[src/rtl/counter_seq_ctrl.sv]
// Sequencing controller for the 4-bit up/down load counter.
// Optional prediction checker: define COUNTER_PREDICT_CHK_EN.
module counter_seq_ctrl #(
  parameter int MAX_STEPS = 16,
  parameter int STEP_W    = $clog2(MAX_STEPS + 1)
) (
  input  logic              clock,
  input  logic              resetn,
  input  logic              req_valid,
  output logic              req_ready,
  input  logic [1:0]        req_mode,
  input  logic [3:0]        req_start,
  input  logic [3:0]        req_target,
  output logic [3:0]        cnt_din,
  output logic              cnt_load,
  output logic              cnt_up_down,
  input  logic [3:0]        cnt_count,
  output logic              done,
  output logic              err,
  output logic [STEP_W-1:0] steps,
  output logic              pred_err
);

  typedef enum logic [1:0] {
    IDLE,
    LOAD,
    STEP
  } state_t;

  localparam logic [STEP_W-1:0] MAX_CNT = STEP_W'(MAX_STEPS);

  state_t            state_q, state_d;
  logic [3:0]        start_q, start_d;
  logic [3:0]        target_q, target_d;
  logic              down_q, down_d;
  logic [STEP_W-1:0] cnt_q, cnt_d;
  logic [STEP_W-1:0] steps_q, steps_d;
  logic              done_q, done_d;
  logic              err_q, err_d;
  logic              accept;

  assign req_ready = resetn && (state_q == IDLE);
  assign accept    = req_valid && req_ready;

  always_comb begin
    state_d  = state_q;
    start_d  = start_q;
    target_d = target_q;
    down_d   = down_q;
    cnt_d    = cnt_q;
    steps_d  = steps_q;
    done_d   = 1'b0;
    err_d    = 1'b0;
    unique case (state_q)
      IDLE: begin
        if (accept) begin
          unique case (1'b1)
            (req_mode == 2'b11): begin
              err_d   = 1'b1;
              steps_d = '0;
            end
            default: begin
              state_d  = LOAD;
              target_d = req_target;
              start_d  = (req_mode == 2'b00) ? req_target
                                             : req_start;
              down_d   = (req_mode == 2'b10);
            end
          endcase
        end
      end
      LOAD: begin
        state_d = STEP;
        cnt_d   = '0;
      end
      STEP: begin
        // a match wins over a timeout seen in the same cycle
        if (cnt_count == target_q) begin
          done_d  = 1'b1;
          steps_d = cnt_q;
          state_d = IDLE;
        end else if (cnt_q == MAX_CNT) begin
          err_d   = 1'b1;
          steps_d = MAX_CNT;
          state_d = IDLE;
        end else begin
          cnt_d = cnt_q + STEP_W'(1);
        end
      end
      default: state_d = IDLE;
    endcase
  end

  always_ff @(posedge clock) begin
    if (!resetn) begin
      state_q  <= IDLE;
      start_q  <= 4'd0;
      target_q <= 4'd0;
      down_q   <= 1'b0;
      cnt_q    <= '0;
      steps_q  <= '0;
      done_q   <= 1'b0;
      err_q    <= 1'b0;
    end else begin
      state_q  <= state_d;
      start_q  <= start_d;
      target_q <= target_d;
      down_q   <= down_d;
      cnt_q    <= cnt_d;
      steps_q  <= steps_d;
      done_q   <= done_d;
      err_q    <= err_d;
    end
  end

  assign cnt_load    = (state_q == LOAD);
  assign cnt_din     = cnt_load ? start_q : 4'd0;
  assign cnt_up_down = down_q;
  assign done        = done_q;
  assign err         = err_q;
  assign steps       = steps_q;

`ifdef COUNTER_PREDICT_CHK_EN
  logic [3:0] model_q, model_d;
  logic       perr_q;

  // independent replica of the counter, driven by our own outputs
  always_comb begin
    model_d = model_q;
    if (cnt_load)
      model_d = cnt_din;
    else if (cnt_up_down)
      model_d = (model_q > 4'd10 || model_q < 4'd2) ? 4'd4
                                                   : model_q - 4'd1;
    else
      model_d = (model_q > 4'd12) ? 4'd0 : model_q + 4'd1;
  end

  always_ff @(posedge clock) begin
    if (!resetn) begin
      model_q <= 4'd0;
      perr_q  <= 1'b0;
    end else begin
      model_q <= model_d;
      if (model_q != cnt_count)
        perr_q <= 1'b1;
    end
  end

  assign pred_err = perr_q;
`else
  assign pred_err = 1'b0;
`endif

endmodule
[config.mk]
export PLATFORM = asap7
export DESIGN_NAME = counter_seq_ctrl
export DESIGN_NICKNAME = d
export VERILOG_FILES = /design/src/rtl/counter_seq_ctrl.sv
export SDC_FILE = /design/constraint.sdc
export NUM_CORES = 1
export LEC_CHECK = 0
export BUFFER_PORTS_ARGS = -buffer_cell BUFx2_ASAP7_75t_R
export CORE_ASPECT_RATIO = 0.8
export CORE_UTILIZATION = 29
export CORNER = WC
export DETAILED_ROUTE_END_ITERATION = 10
export GPL_ROUTABILITY_DRIVEN = 0
export PLACE_DENSITY = 0.51
export SYNTH_ARGS = -nofsm -noshare
export SYNTH_HDL_FRONTEND = slang
export SYNTH_SLANG_ARGS = --single-unit
[constraint.sdc]
# times in ps, capacitances in fF
create_clock -name clock -period 430 [get_ports clock]
set_clock_uncertainty 5 [all_clocks]
set_input_delay 86 -clock clock [delete_from_list [all_inputs] [get_ports clock]]
set_output_delay 86 -clock clock [all_outputs]
set_load 3 [all_outputs]
==> summary.md, run 1 <==
| Metric | Value |
|---|---|
| Final hold vios | 0 |
| Area after DPL | 21.29 sq um |
| Filler cells | 305 |
| NetSw | 26.80 uW |
| Arrival time worst endpoint | 311 ps |
| Per-cell routed wire length | 1.665 microns |
| CP required | 339 ps |
| Drt first-iter violations | 25 |
| Max_cap viols | 0 |
| Chip width | 11.17 microns |
| Worst hold path depth | 2 |
| Run status | finished, final reports clean |
| Syn Nets | 173 |
| RSZ-0062 raised after global routing | false |
| Max Slew Vio Count | 0 |
| CTS buffer count | 3 |
| Total GRT Usage | 4.482% |
| Syn avg cell area | 0.1251 sq um |
| Worst r2r src | target_q[2] |
| Slowest cell on crit path | DFFHQNx2 |
| Largest family of logic cells by synthesized area | compound AO/OA/AOI/OAI gates |
| CP cell instances | BUFx3 > AND3x1 > BUFx2 |
| Post-synthesis sequential area ratio | 34.35% |
| Clk root buf | BUFx2 |
| Setup TNS | 0 ps |
| Wirelength, routed | 368 microns |
| Comb power frac | 20.9% |
| Hold Path Sink | target_q[3] |
| Via-to-Cell Ratio | 6.136 |
| Worst min path class | input port to register |
| Final setup vio count | 0 |
| Total gr overflow | 0 |
| PortBufs | 30 |
| Clock network power share | 23.0% |
| Clock transition at path regs | 61 ps |
| Post-route DRC | 0 |
| # IOs | 32 |
| Die area | 104.3 sq um |
| # nets final | 187 |
| R2r setup slk | 59 ps |
| Slowest cell delay on critical path | 108 ps |
| Post-synth cell types | 30 |
| Largest net degree at the start of global routing | 18 |
| Total internal power | 69.64 uW |
| Worst skew pair latency | 72 ps |
| CTS H-tree lvls | 1 |
| Pwr Density | 4445 nW/um^2 |
| Reg2reg path depth | 4 |
| DR vias | 1356 |
| Final min period | 401.9 ps |
| Worst Setup Start Kind | register |
| M3 WL | 156 microns |
| Sw Share | 27.71% |
| Commonest non-fill, non-tap cell in the layout | BUFx2 |
| Initial Utilization | 30.47% |
| Peak Freq | 2.488 GHz |
| Tot Pwr | 96.70 uW |
| Wire length on M2 | 160 microns |
| Share of cells above drive strength 1 | 48.52% |
| Post-synthesis compound-gate area fraction | 22.03% |
| Worst IR Drop VDD | 937.5 uV |
| Cells after synthesis | 156 |
| Normalized max-slew margin | 65.46% |
| Router iterations before antenna repair | 2 |
| Commonest cells after routing, fill and taps aside | BUFx2, DFFHQNx1, INVx1, OA211x2 |
| CTS tree | built |
| Sequential share of power | 56.1% |
| RR Endpoint | steps[3] |
| Endpoint class of the critical path | output port |
| Fin area | 21.75 sq um |
| Core area | 64.06 sq um |
| M4 wire len | 29 microns |
| Vias in the first global route | 1366 |
| Synthesis Warnings | 1 |
| Area share of fa/ha/maj cells after synthesis | 0% |
| Maximum fanout along the worst path | 6 |
| Leakage | 0.2662 uW |
| Worst slew pin tran | 110.5 ps |
| Netlist Area Pre-Place | 19.52 sq um |
| Synthesis-stage register bit count | 23 |
| Post-DP HPWL | 291.7 microns |
| Row Count | 26 |
| Die H | 9.338 microns |
| Layout area overhead | 11.42% |
| Maximum clock path buffer count | 2 |
| WS Path Type | register to output port |
| Tcrit/Tclk final | 93.47% |
| # diodes | 0 |
| Simple-Gate Fraction of Synth Area | 21.58% |
| Clk sinks | 23 |
| Routed Antenna Nets | 0 |
| Xor and xnor fraction of the mapped netlist area | 6.871% |
| HP Start | req_target[3] |
| First-pass GRT wire length | 608 microns |
-- sequential cells by signal (all words and copies together), names as in the netlist --
register and flops:
cnt_q 5, cnt_up_down 1, done 1, err 1, start_q 4, state_q 2
steps 5, target_q 4
-- synth_stat cells --
| cell type | instances | area share (%) |
|---|---|---|
| DFFHQNx1 | 23 | 34 |
| INVx1 | 16 | 3.6 |
| BUFx3 | 13 | 5.8 |
| OA211x2 | 13 | 7.8 |
| NAND2x1 | 11 | 4.9 |
| AND2x2 | 10 | 4.5 |
| BUFx2 | 10 | 3.7 |
| OA21x2 | 8 | 4.2 |
| AO32x1 | 6 | 3.6 |
| AND3x1 | 5 | 2.2 |
| AO21x1 | 5 | 2.2 |
| NOR2x1 | 5 | 2.2 |
| XNOR2x1 | 4 | 3.6 |
| XOR2x2 | 4 | 3.3 |
| AND5x1 | 3 | 1.8 |
| AND4x1 | 2 | 1.0 |
| AND4x2 | 2 | 1.2 |
| AOI22x1 | 2 | 1.5 |
| BUFx6f | 2 | 1.5 |
| OR4x1 | 2 | 1.0 |
| AO21x2 | 1 | 0.52 |
| AO221x1 | 1 | 0.75 |
| AOI211x1 | 1 | 0.90 |
| INVx2 | 1 | 0.30 |
| NAND2x2 | 1 | 0.75 |
| NOR3x1 | 1 | 0.82 |
| OAI21x1 | 1 | 0.60 |
| OR3x1 | 1 | 0.45 |
| OR4x2 | 1 | 0.60 |
| TIELOx1 | 1 | 0.22 |
-- repair_timing --
| item | in CTS | in global routing |
|---|---|---|
| endpoints found under the setup margin | 5 | 4 |
| setup buffers | 0 | 1 |
| hold buffers | 0 | 0 |
| gates resized for setup | 2 | 1 |
-- power by group through the flow --
stage	registers, uW	clock network [uW]	logic [uW]
floorplan	56.1	0	18.2
global placement	56.5	0	19.6
detailed placement	56.5	0	19.7
CTS	54.5	22.9	19.9
global route	54.5	24.2	21.4
finish	54.3	22.2	20.2
-- critical path: cells and delay by family, from the launching register on --
kind	cells	cell delay (ps)
buf+inv	2	84
simple gates	1	47
flops	1	108
-- per-layer routing --
layer  vias to the layer above  track usage [%]  share of wire [%]
M1                         539                -                  -
M2                         733            10.06                 43
M3                          63            8.101                 42
M4                          21            1.441                7.9
M5                           0            2.421                6.0
M6                           0                0                  0
M7                           -                0                  0
-- cell families (layout without fill, tap and decap cells) --
family                    Yosys count  in the layout
buffers and inverters              42             55
other                               1              1
and+or+nand+nor                    44             44
AOI/OAI and AO/OA                  38             38
xor gates and xnor gates            8              8
DFF                                23             23
-- worst max path at each step --
| stage | from | endpoint | slack, ps | depth (start not counted) |
|---|---|---|---|---|
| after global placement | state_q[1] | cnt_load | 58 | 3 |
| final | state_q[1] | req_ready | 28 | 3 |
| after floorplan | state_q[0] | start_q[0] | 73 | 6 |
| after CTS | state_q[1] | cnt_load | 1 | 3 |
| after global routing | state_q[0] | cnt_load | 10 | 4 |
| after detailed placement | cnt_count[0] | steps[3] | 57 | 5 |
-- stage by stage --
stage | cells | worst slack (ps) | hold slack [ps] | util, %
6_report | 221 | 28.07 | 51.13 | 33.96
3_3_place_gp | 216 | 57.57 | 95.16 | 33.23
2_1_floorplan | 156 | 72.69 | 120.9 | -
4_1_cts | 220 | 1.490 | 48.99 | 33.80
3_5_place_dp | 216 | 56.57 | 95.84 | 33.23
5_1_grt | 221 | 9.557 | 45.57 | 33.96
-- cell type report --
type / count / area, sq um / share of cell area (%)
Timing Repair Buffer: 34 / 2.493 / 11.46
Tie cell: 1 / 0.04374 / 0.2011
Tap cell: 52 / 1.516 / 6.970
Multi-Input combinational cell: 90 / 9.914 / 45.58
Clock buffer: 4 / 0.2916 / 1.340
Sequential cell: 23 / 6.721 / 30.90
Inverter: 17 / 0.7727 / 3.552
Power figures use the tool's default switching activity.
==> run 2, diff against run 1 <==
- ABC_AREA: unset -> 1
- RECOVER_POWER: unset -> 100
==> run 2 against run 1 <==
  * Combinational power is 17% higher
  * Utilization up 1.0 points
  * Die area is 4.8% higher
  * Power rose by 3.8%
  * Clock-buffer cell count unchanged
  * Non-clock buffer count is 1 lower
  * Global-route usage is 0.40 points lower
  * Sequential power about the same
  * Largest cell class unchanged
==> summary.md, run 2 <==
| Metric | Value |
|---|---|
| Run status | finished, final reports clean |
| Die area | 109.3 sq um (+4.8%) |
| Commonest cells after routing, fill and taps aside | BUFx2, INVx1, AOI21x1, DFFHQNx1, NAND2x1 |
| Drt first-iter violations | 11 (-56%) |
| CP cell instances | INVx2 > AND3x1 > BUFx2 |
| Netlist Area Pre-Place | 20.69 sq um (+6.0%) |
| Clock transition at path regs | 62 ps (+2 ps) |
| Per-cell routed wire length | 1.409 microns (-15%) |
| Fin area | 23.97 sq um (+10%) |
| Largest cells by area after synthesis | DFFHQNx1, AOI21x1, NAND2x1, OAI21x1, NOR2x1 |
| Max Slew Vio Count | 0 (unchanged) |
| CTS H-tree lvls | 1 (unchanged) |
| Dpl ws | 49.36 ps (-7.205 ps) |
| CP delay by family, top | flip-flops |
| Setup TNS | 0 ps (unchanged) |
| Leakage | 0.2707 uW (+1.7%) |
| First-pass GRT wire length | 559 microns (-8.1%) |
| Normalized max-slew margin | 63.60% (-1.9 points) |
| Pwr Density | 4187 nW/um^2 (-5.8%) |
| Area after DPL | 23.74 sq um (+12%) |
| Post-route DRC | 0 (unchanged) |
| Total GRT Usage | 4.084% (-0.40 points) |
| Synthesis-stage register bit count | 23 (unchanged) |
| Syn avg cell area | 0.1210 sq um (-3.3%) |
| Arrival time worst endpoint | 316 ps (+5 ps) |
| Initial Utilization | 30.20% (-0.27 points) |
| Cell taking the most area after synthesis | DFFHQNx1 |
| Slowest cell on crit path | DFFHQNx1 |
| WS Path Type | register to output port |
| Total gr overflow | 0 (unchanged) |
| Peak Freq | 2.458 GHz (-1.2%) |
| PortBufs | 30 (unchanged) |
| Reg area | 6.721 sq um (unchanged) |
| Tcrit/Tclk final | 94.61% (+1.1 points) |
| Synth Flop Type | DFFHQNx1 |
| Row Count | 27 (+3.8%) |
| Slowest cell delay on critical path | 121 ps (+13 ps) |
| Core area | 68.50 sq um (+6.9%) |
| # nets final | 218 (+17%) |
| Post-synthesis sequential area ratio | 32.42% (-1.9 points) |
| Share of the synthesized area in the top cell type | 32.42% (-1.9 points) |
| Post-synth cell types | 24 (-20%) |
| Final setup vio count | 0 (unchanged) |
| Post-synthesis async set-or-reset flop share | 0% (unchanged) |
| CP required | 339 ps (about the same) |
| Share of cells above drive strength 1 | 27.00% (-22 points) |
| Synthesis Warnings | 1 (unchanged) |
| Max_cap viols | 0 (unchanged) |
| Worst skew pair latency | 72 ps (about the same) |
| Largest net degree at the start of global routing | 13 (-5) |
| Most frequent cell after synthesis | INVx1 |
| DR vias | 1329 (-2.0%) |
| HP Start | resetn |
| CP startpoint | state_q[0] |
| Worst Setup Start Kind | register |
| Worst min path class | input port to register |
| Filler cells | 333 (+9.2%) |
| Final min period | 406.8 ps (+4.913 ps) |
| Tot Pwr | 100.4 uW (+3.8%) |
| Commonest non-fill, non-tap cell in the layout | BUFx2 |
| Die H | 9.554 microns (+2.3%) |
| Clk root buf | BUFx2 |
| Cells after synthesis | 171 (+9.6%) |
| Buffers plus inverters on the worst setup path | 2 (unchanged) |
| Routed Antenna Nets | 0 (unchanged) |
| Layout area overhead | 15.86% |
| RSZ-0062 raised after global routing | false |
| Worst r2r src | state_q[0] |
| Final hold vios | 0 (unchanged) |
| Maximum fanout along the worst path | 6 (unchanged) |
| Hold slack | 41.03 ps (-10.10 ps) |
| Clk sinks | 23 (unchanged) |
| Slack of the critical path | 23.16 ps (-4.913 ps) |
| # diodes | 0 (unchanged) |
| Wirelength, routed | 358 microns (-2.7%) |
| Endpoint class of the critical path | output port |
| Vias in the first global route | 1221 (-11%) |
| # IOs | 32 (unchanged) |
| Via-to-Cell Ratio | 5.232 (-15%) |
| Top post-synthesis cells by count | INVx1, AOI21x1, DFFHQNx1 |
| CTS buffer count | 3 (unchanged) |
| Multi-input gate area | 11.53 sq um (+16%) |
| CTS Hold Bufs | 0 (unchanged) |
| Worst slew pin tran | 116.5 ps (+5.944 ps) |
| Post-DP HPWL | 298.6 microns (+2.4%) |
| Maximum clock path buffer count | 2 (unchanged) |
| Chip width | 11.44 microns (+2.4%) |
| CTS tree | built |
| Worst IR Drop VDD | 1490 uV (+59%) |
| Router iterations before antenna repair | 3 (+1) |
| Syn Nets | 188 (+8.7%) |
-- run 2: worst register-to-register path: stages (launching register included) --
cell and delay (ps):
DFFHQNx1 121, INVx2 42, NOR2x1 36, OAI21x1 24, INVx1 28, AOI21x1 57
NOR2x1 35, NOR2x1 19
-- run 2: final timing paths --
check | depth (start not counted) | slack, ps | to
max | 3 | 23 | cnt_din[3]
min | 3 | 41 | cnt_q[0]
max reg2reg | 7 | 45 | cnt_q[0]
min reg2reg | 1 | 72 | start_q[1]
-- run 2: timing repair --
| item | CTS | global route |
|---|---|---|
| resized for setup | 0 | 1 |
| setup buffers | 0 | 0 |
| endpoints found under the setup margin | 0 | 1 |
-- run 2: layer usage --
metal / track usage, % / up-vias / wire length (microns)
M1: - / 599 / -
M2: 10.04 / 667 / 174
M3: 6.903 / 46 / 146
M4: 1.733 / 17 / 22
M5: 1.302 / 0 / 14
M6: 0 / 0 / 0
M7: 0 / - / 0
-- run 2: layout make-up --
cell class / count / area share, %
Clock buffer: 4 / 1.217
Inverter: 30 / 5.839
Multi-Input combinational cell: 109 / 48.11
Sequential cell: 23 / 28.04
Tap cell: 54 / 6.569
Tie cell: 1 / 0.1825
Timing Repair Buffer: 33 / 10.04
-- run 2: where the power goes --
| part | internal (uW) | switching, uW | leakage, uW |
|---|---|---|---|
| sequential | 52.2 | 2.30 | 0.0602 |
| clock | 7.40 | 14.7 | 0.00377 |
| combinational | 9.66 | 13.8 | 0.207 |
| total | 69.3 | 30.8 | 0.271 |
-- run 2: kinds of logic (layout without fill, tap and decap cells) --
group / Yosys count / in the layout / share of synthesized area [%]
AOI/OAI and AO/OA: 51 / 51 / 27.13
xor gates and xnor gates: 9 / 9 / 6.977
buffers and inverters: 38 / 67 / 11.35
DFF: 23 / 23 / 32.42
other: 1 / 1 / 0.2114
and+or+nand+nor: 49 / 49 / 21.92
-- run 2: stage by stage --
step | cells | utilization (%)
2_1_floorplan | 171 | -
3_3_place_gp | 250 | 34.65
3_5_place_dp | 250 | 34.65
4_1_cts | 254 | 35.08
5_1_grt | 254 | 34.99
6_report | 254 | 34.99
==> run 3, diff against run 2 <==
- PLACE_DENSITY: 0.51 -> 0.52
==> run 3 against run 2 <==
  * Wire length up 2.0%
  * Register-to-register slack worse by 7 ps
  * Die area unchanged
  * Sequential cell count unchanged
  * Via count up 6.6%
  * Combinational power about the same
  * Sequential power about the same
  * Utilization up 0.19 points
  * Power up 6.9%
  * Cell area up 0.55%
  * Hold slack worse by 3.5 ps
==> summary.md, run 3 (synthesized netlist as in run 2, its figures left out) <==
| Metric | Value |
|---|---|
| Run status | finished, final reports clean |
| Largest net degree at the start of global routing | 14 (+1) |
| Worst slew pin tran | 120.8 ps (+4.290 ps) |
| Worst skew pair latency | 74 ps (+2 ps) |
| Die H | 9.554 microns (unchanged) |
| Share of cells above drive strength 1 | 27.00% (unchanged) |
| Row Count | 27 (unchanged) |
| Clk root buf | BUFx2 |
| Worst Setup Start Kind | register |
| RR Endpoint | steps[3] |
| CP delay by family, top | flip-flops |
| Post-DP HPWL | 306.3 microns (+2.6%) |
| Worst r2r src | state_q[0] |
| Leakage | 0.2740 uW (+1.2%) |
| CTS Hold Bufs | 0 (unchanged) |
| Max Slew Vio Count | 0 (unchanged) |
| Setup repair bufs after CTS | 0 (unchanged) |
| Total GRT Usage | 4.381% (+0.30 points) |
| Hold Path Sink | err |
| # IOs | 32 (unchanged) |
| Per-cell routed wire length | 1.437 microns (+2.0%) |
| Final hold vios | 0 (unchanged) |
| Initial Utilization | 30.20% (unchanged) |
| Reg2reg path depth | 7 (unchanged) |
| M4 wire len | 23 microns (+4.5%) |
| Routed Antenna Nets | 0 (unchanged) |
| Layout area overhead | 16.49% |
| Endpoint class of the critical path | output port |
| RSZ-0062 raised after global routing | false |
| Die area | 109.3 sq um (unchanged) |
| Normalized max-slew margin | 62.26% (-1.3 points) |
| Slowest cell on crit path | DFFHQNx1 |
| Maximum clock path buffer count | 2 (unchanged) |
| Max_cap viols | 0 (unchanged) |
| # nets final | 218 (unchanged) |
| Drt first-iter violations | 26 (+15) |
| Post-route DRC | 0 (unchanged) |
| Worst IR Drop VDD | 1384 uV (-7.1%) |
| M3 WL | 146 microns (unchanged) |
| Clk sinks | 23 (unchanged) |
| Buffers plus inverters on the worst setup path | 2 (unchanged) |
| Maximum fanout along the worst path | 6 (unchanged) |
| Wirelength, routed | 365 microns (+2.0%) |
| Slowest cell delay on critical path | 123 ps (+2 ps) |
| Commonest non-fill, non-tap cell in the layout | BUFx2 |
| R2r setup slk | 39 ps (-7 ps) |
| Core area | 68.50 sq um (unchanged) |
| Arrival time worst endpoint | 323 ps (+7 ps) |
| Wire length on M2 | 184 microns (+5.7%) |
| Setup TNS | 0 ps (unchanged) |
| HP Start | resetn |
| # diodes | 0 (unchanged) |
| CTS buffer count | 3 (unchanged) |
| PortBufs | 30 (unchanged) |
| Clock transition at path regs | 65 ps (+3 ps) |
| Vias in the first global route | 1311 (+7.4%) |
| Worst hold path depth | 3 (unchanged) |
| Router iterations before antenna repair | 2 (-1) |
| Post-Place Cells | 250 (unchanged) |
| Worst min path class | input port to register |
| Chip width | 11.44 microns (unchanged) |
| CTS tree | built |
| Tcrit/Tclk final | 96.20% (+1.6 points) |
| Peak Freq | 2.418 GHz (-1.6%) |
| Total gr overflow | 0 (unchanged) |
| CP cell instances | INVx2 > AND3x1 > BUFx2 |
| CTS H-tree lvls | 1 (unchanged) |
| Commonest cells after routing, fill and taps aside | BUFx2, INVx1, AOI21x1, DFFHQNx1, NAND2x1 |
| CP required | 339 ps (about the same) |
| Final min period | 413.6 ps (+6.799 ps) |
| Via-to-Cell Ratio | 5.579 (+6.6%) |
| DR vias | 1417 (+6.6%) |
| WS Path Type | register to output port |
| First-pass GRT wire length | 614 microns (+9.8%) |
| Final cell count without fillers | 254 (unchanged) |
| Pwr Density | 4451 nW/um^2 (+6.3%) |
| Final setup vio count | 0 (unchanged) |
## run 3: changes by cell type in the layout (fill, tap and decap cells not counted)
| cell | delta |
|---|---|
| BUFx2 | -1 |
| BUFx10 | +1 |
## run 3: what timing repair did
action | 4_1_cts | 5_1_grt
gates resized for setup | 0 | 1
endpoints found under the hold margin | 0 | 0
endpoints found under the setup margin | 0 | 1
## run 3: worst register-to-register path, stage by stage (launching register included)
cell and delay [ps]:
DFFHQNx1 123, INVx2 41, NOR2x1 36, OAI21x1 30, AOI21x1 21, BUFx2 63
OAI21x1 30, AOI21x1 20
## run 3: cell type report
cell class	instances	area, sq um
timing repair buffer	33	2.406
tie	1	0.04374
inverter	30	1.400
tap	54	1.575
sequential	23	6.721
multi-input combinational	109	11.53
fill	356	44.40
clock buffer	4	0.4228
## run 3: worst max path at each step
| stage | slack, ps | cells after the start | end | start |
|---|---|---|---|---|
| after floorplan | 75 | 7 | cnt_q[0] | state_q[0] |
| after global routing | 3 | 3 | cnt_din[2] | state_q[0] |
| final | 16 | 3 | cnt_din[2] | state_q[0] |
| after CTS | 4 | 3 | cnt_load | state_q[1] |
| after detailed placement | 47 | 7 | cnt_q[0] | state_q[0] |
| after global placement | 55 | 6 | err | state_q[0] |
## run 3: where the power goes
part	switching [uW]	internal, uW
logic	13.8	9.67
registers	2.33	52.3
clock network	15.6	13.3
## run 3: per-layer routing
metal  part of all wire, %  track usage (%)  vias to the layer above
M1                       -                -                      599
M4                     6.3            1.589                       13
M5                     2.7            1.302                        0
M6                       0                0                        0
M2                      50            11.02                      756
M3                      40            7.458                       49
M7                       0                0                        -
## run 3: through the flow
stage | power (uW) | setup slack, ps | cell area [sq um] | hold slack [ps] | util, %
global placement | 80.96 | 54.94 | 23.74 | 73.35 | 34.65
floorplan | 77.15 | 74.59 | 20.69 | 70.56 | -
global route | 110.6 | 3.482 | 24.10 | 38.80 | 35.19
detailed placement | 80.94 | 46.63 | 23.74 | 74.60 | 34.65
finish | 107.3 | 16.36 | 24.10 | 37.52 | 35.19
CTS | 108.2 | 3.505 | 24.16 | 41.16 | 35.27
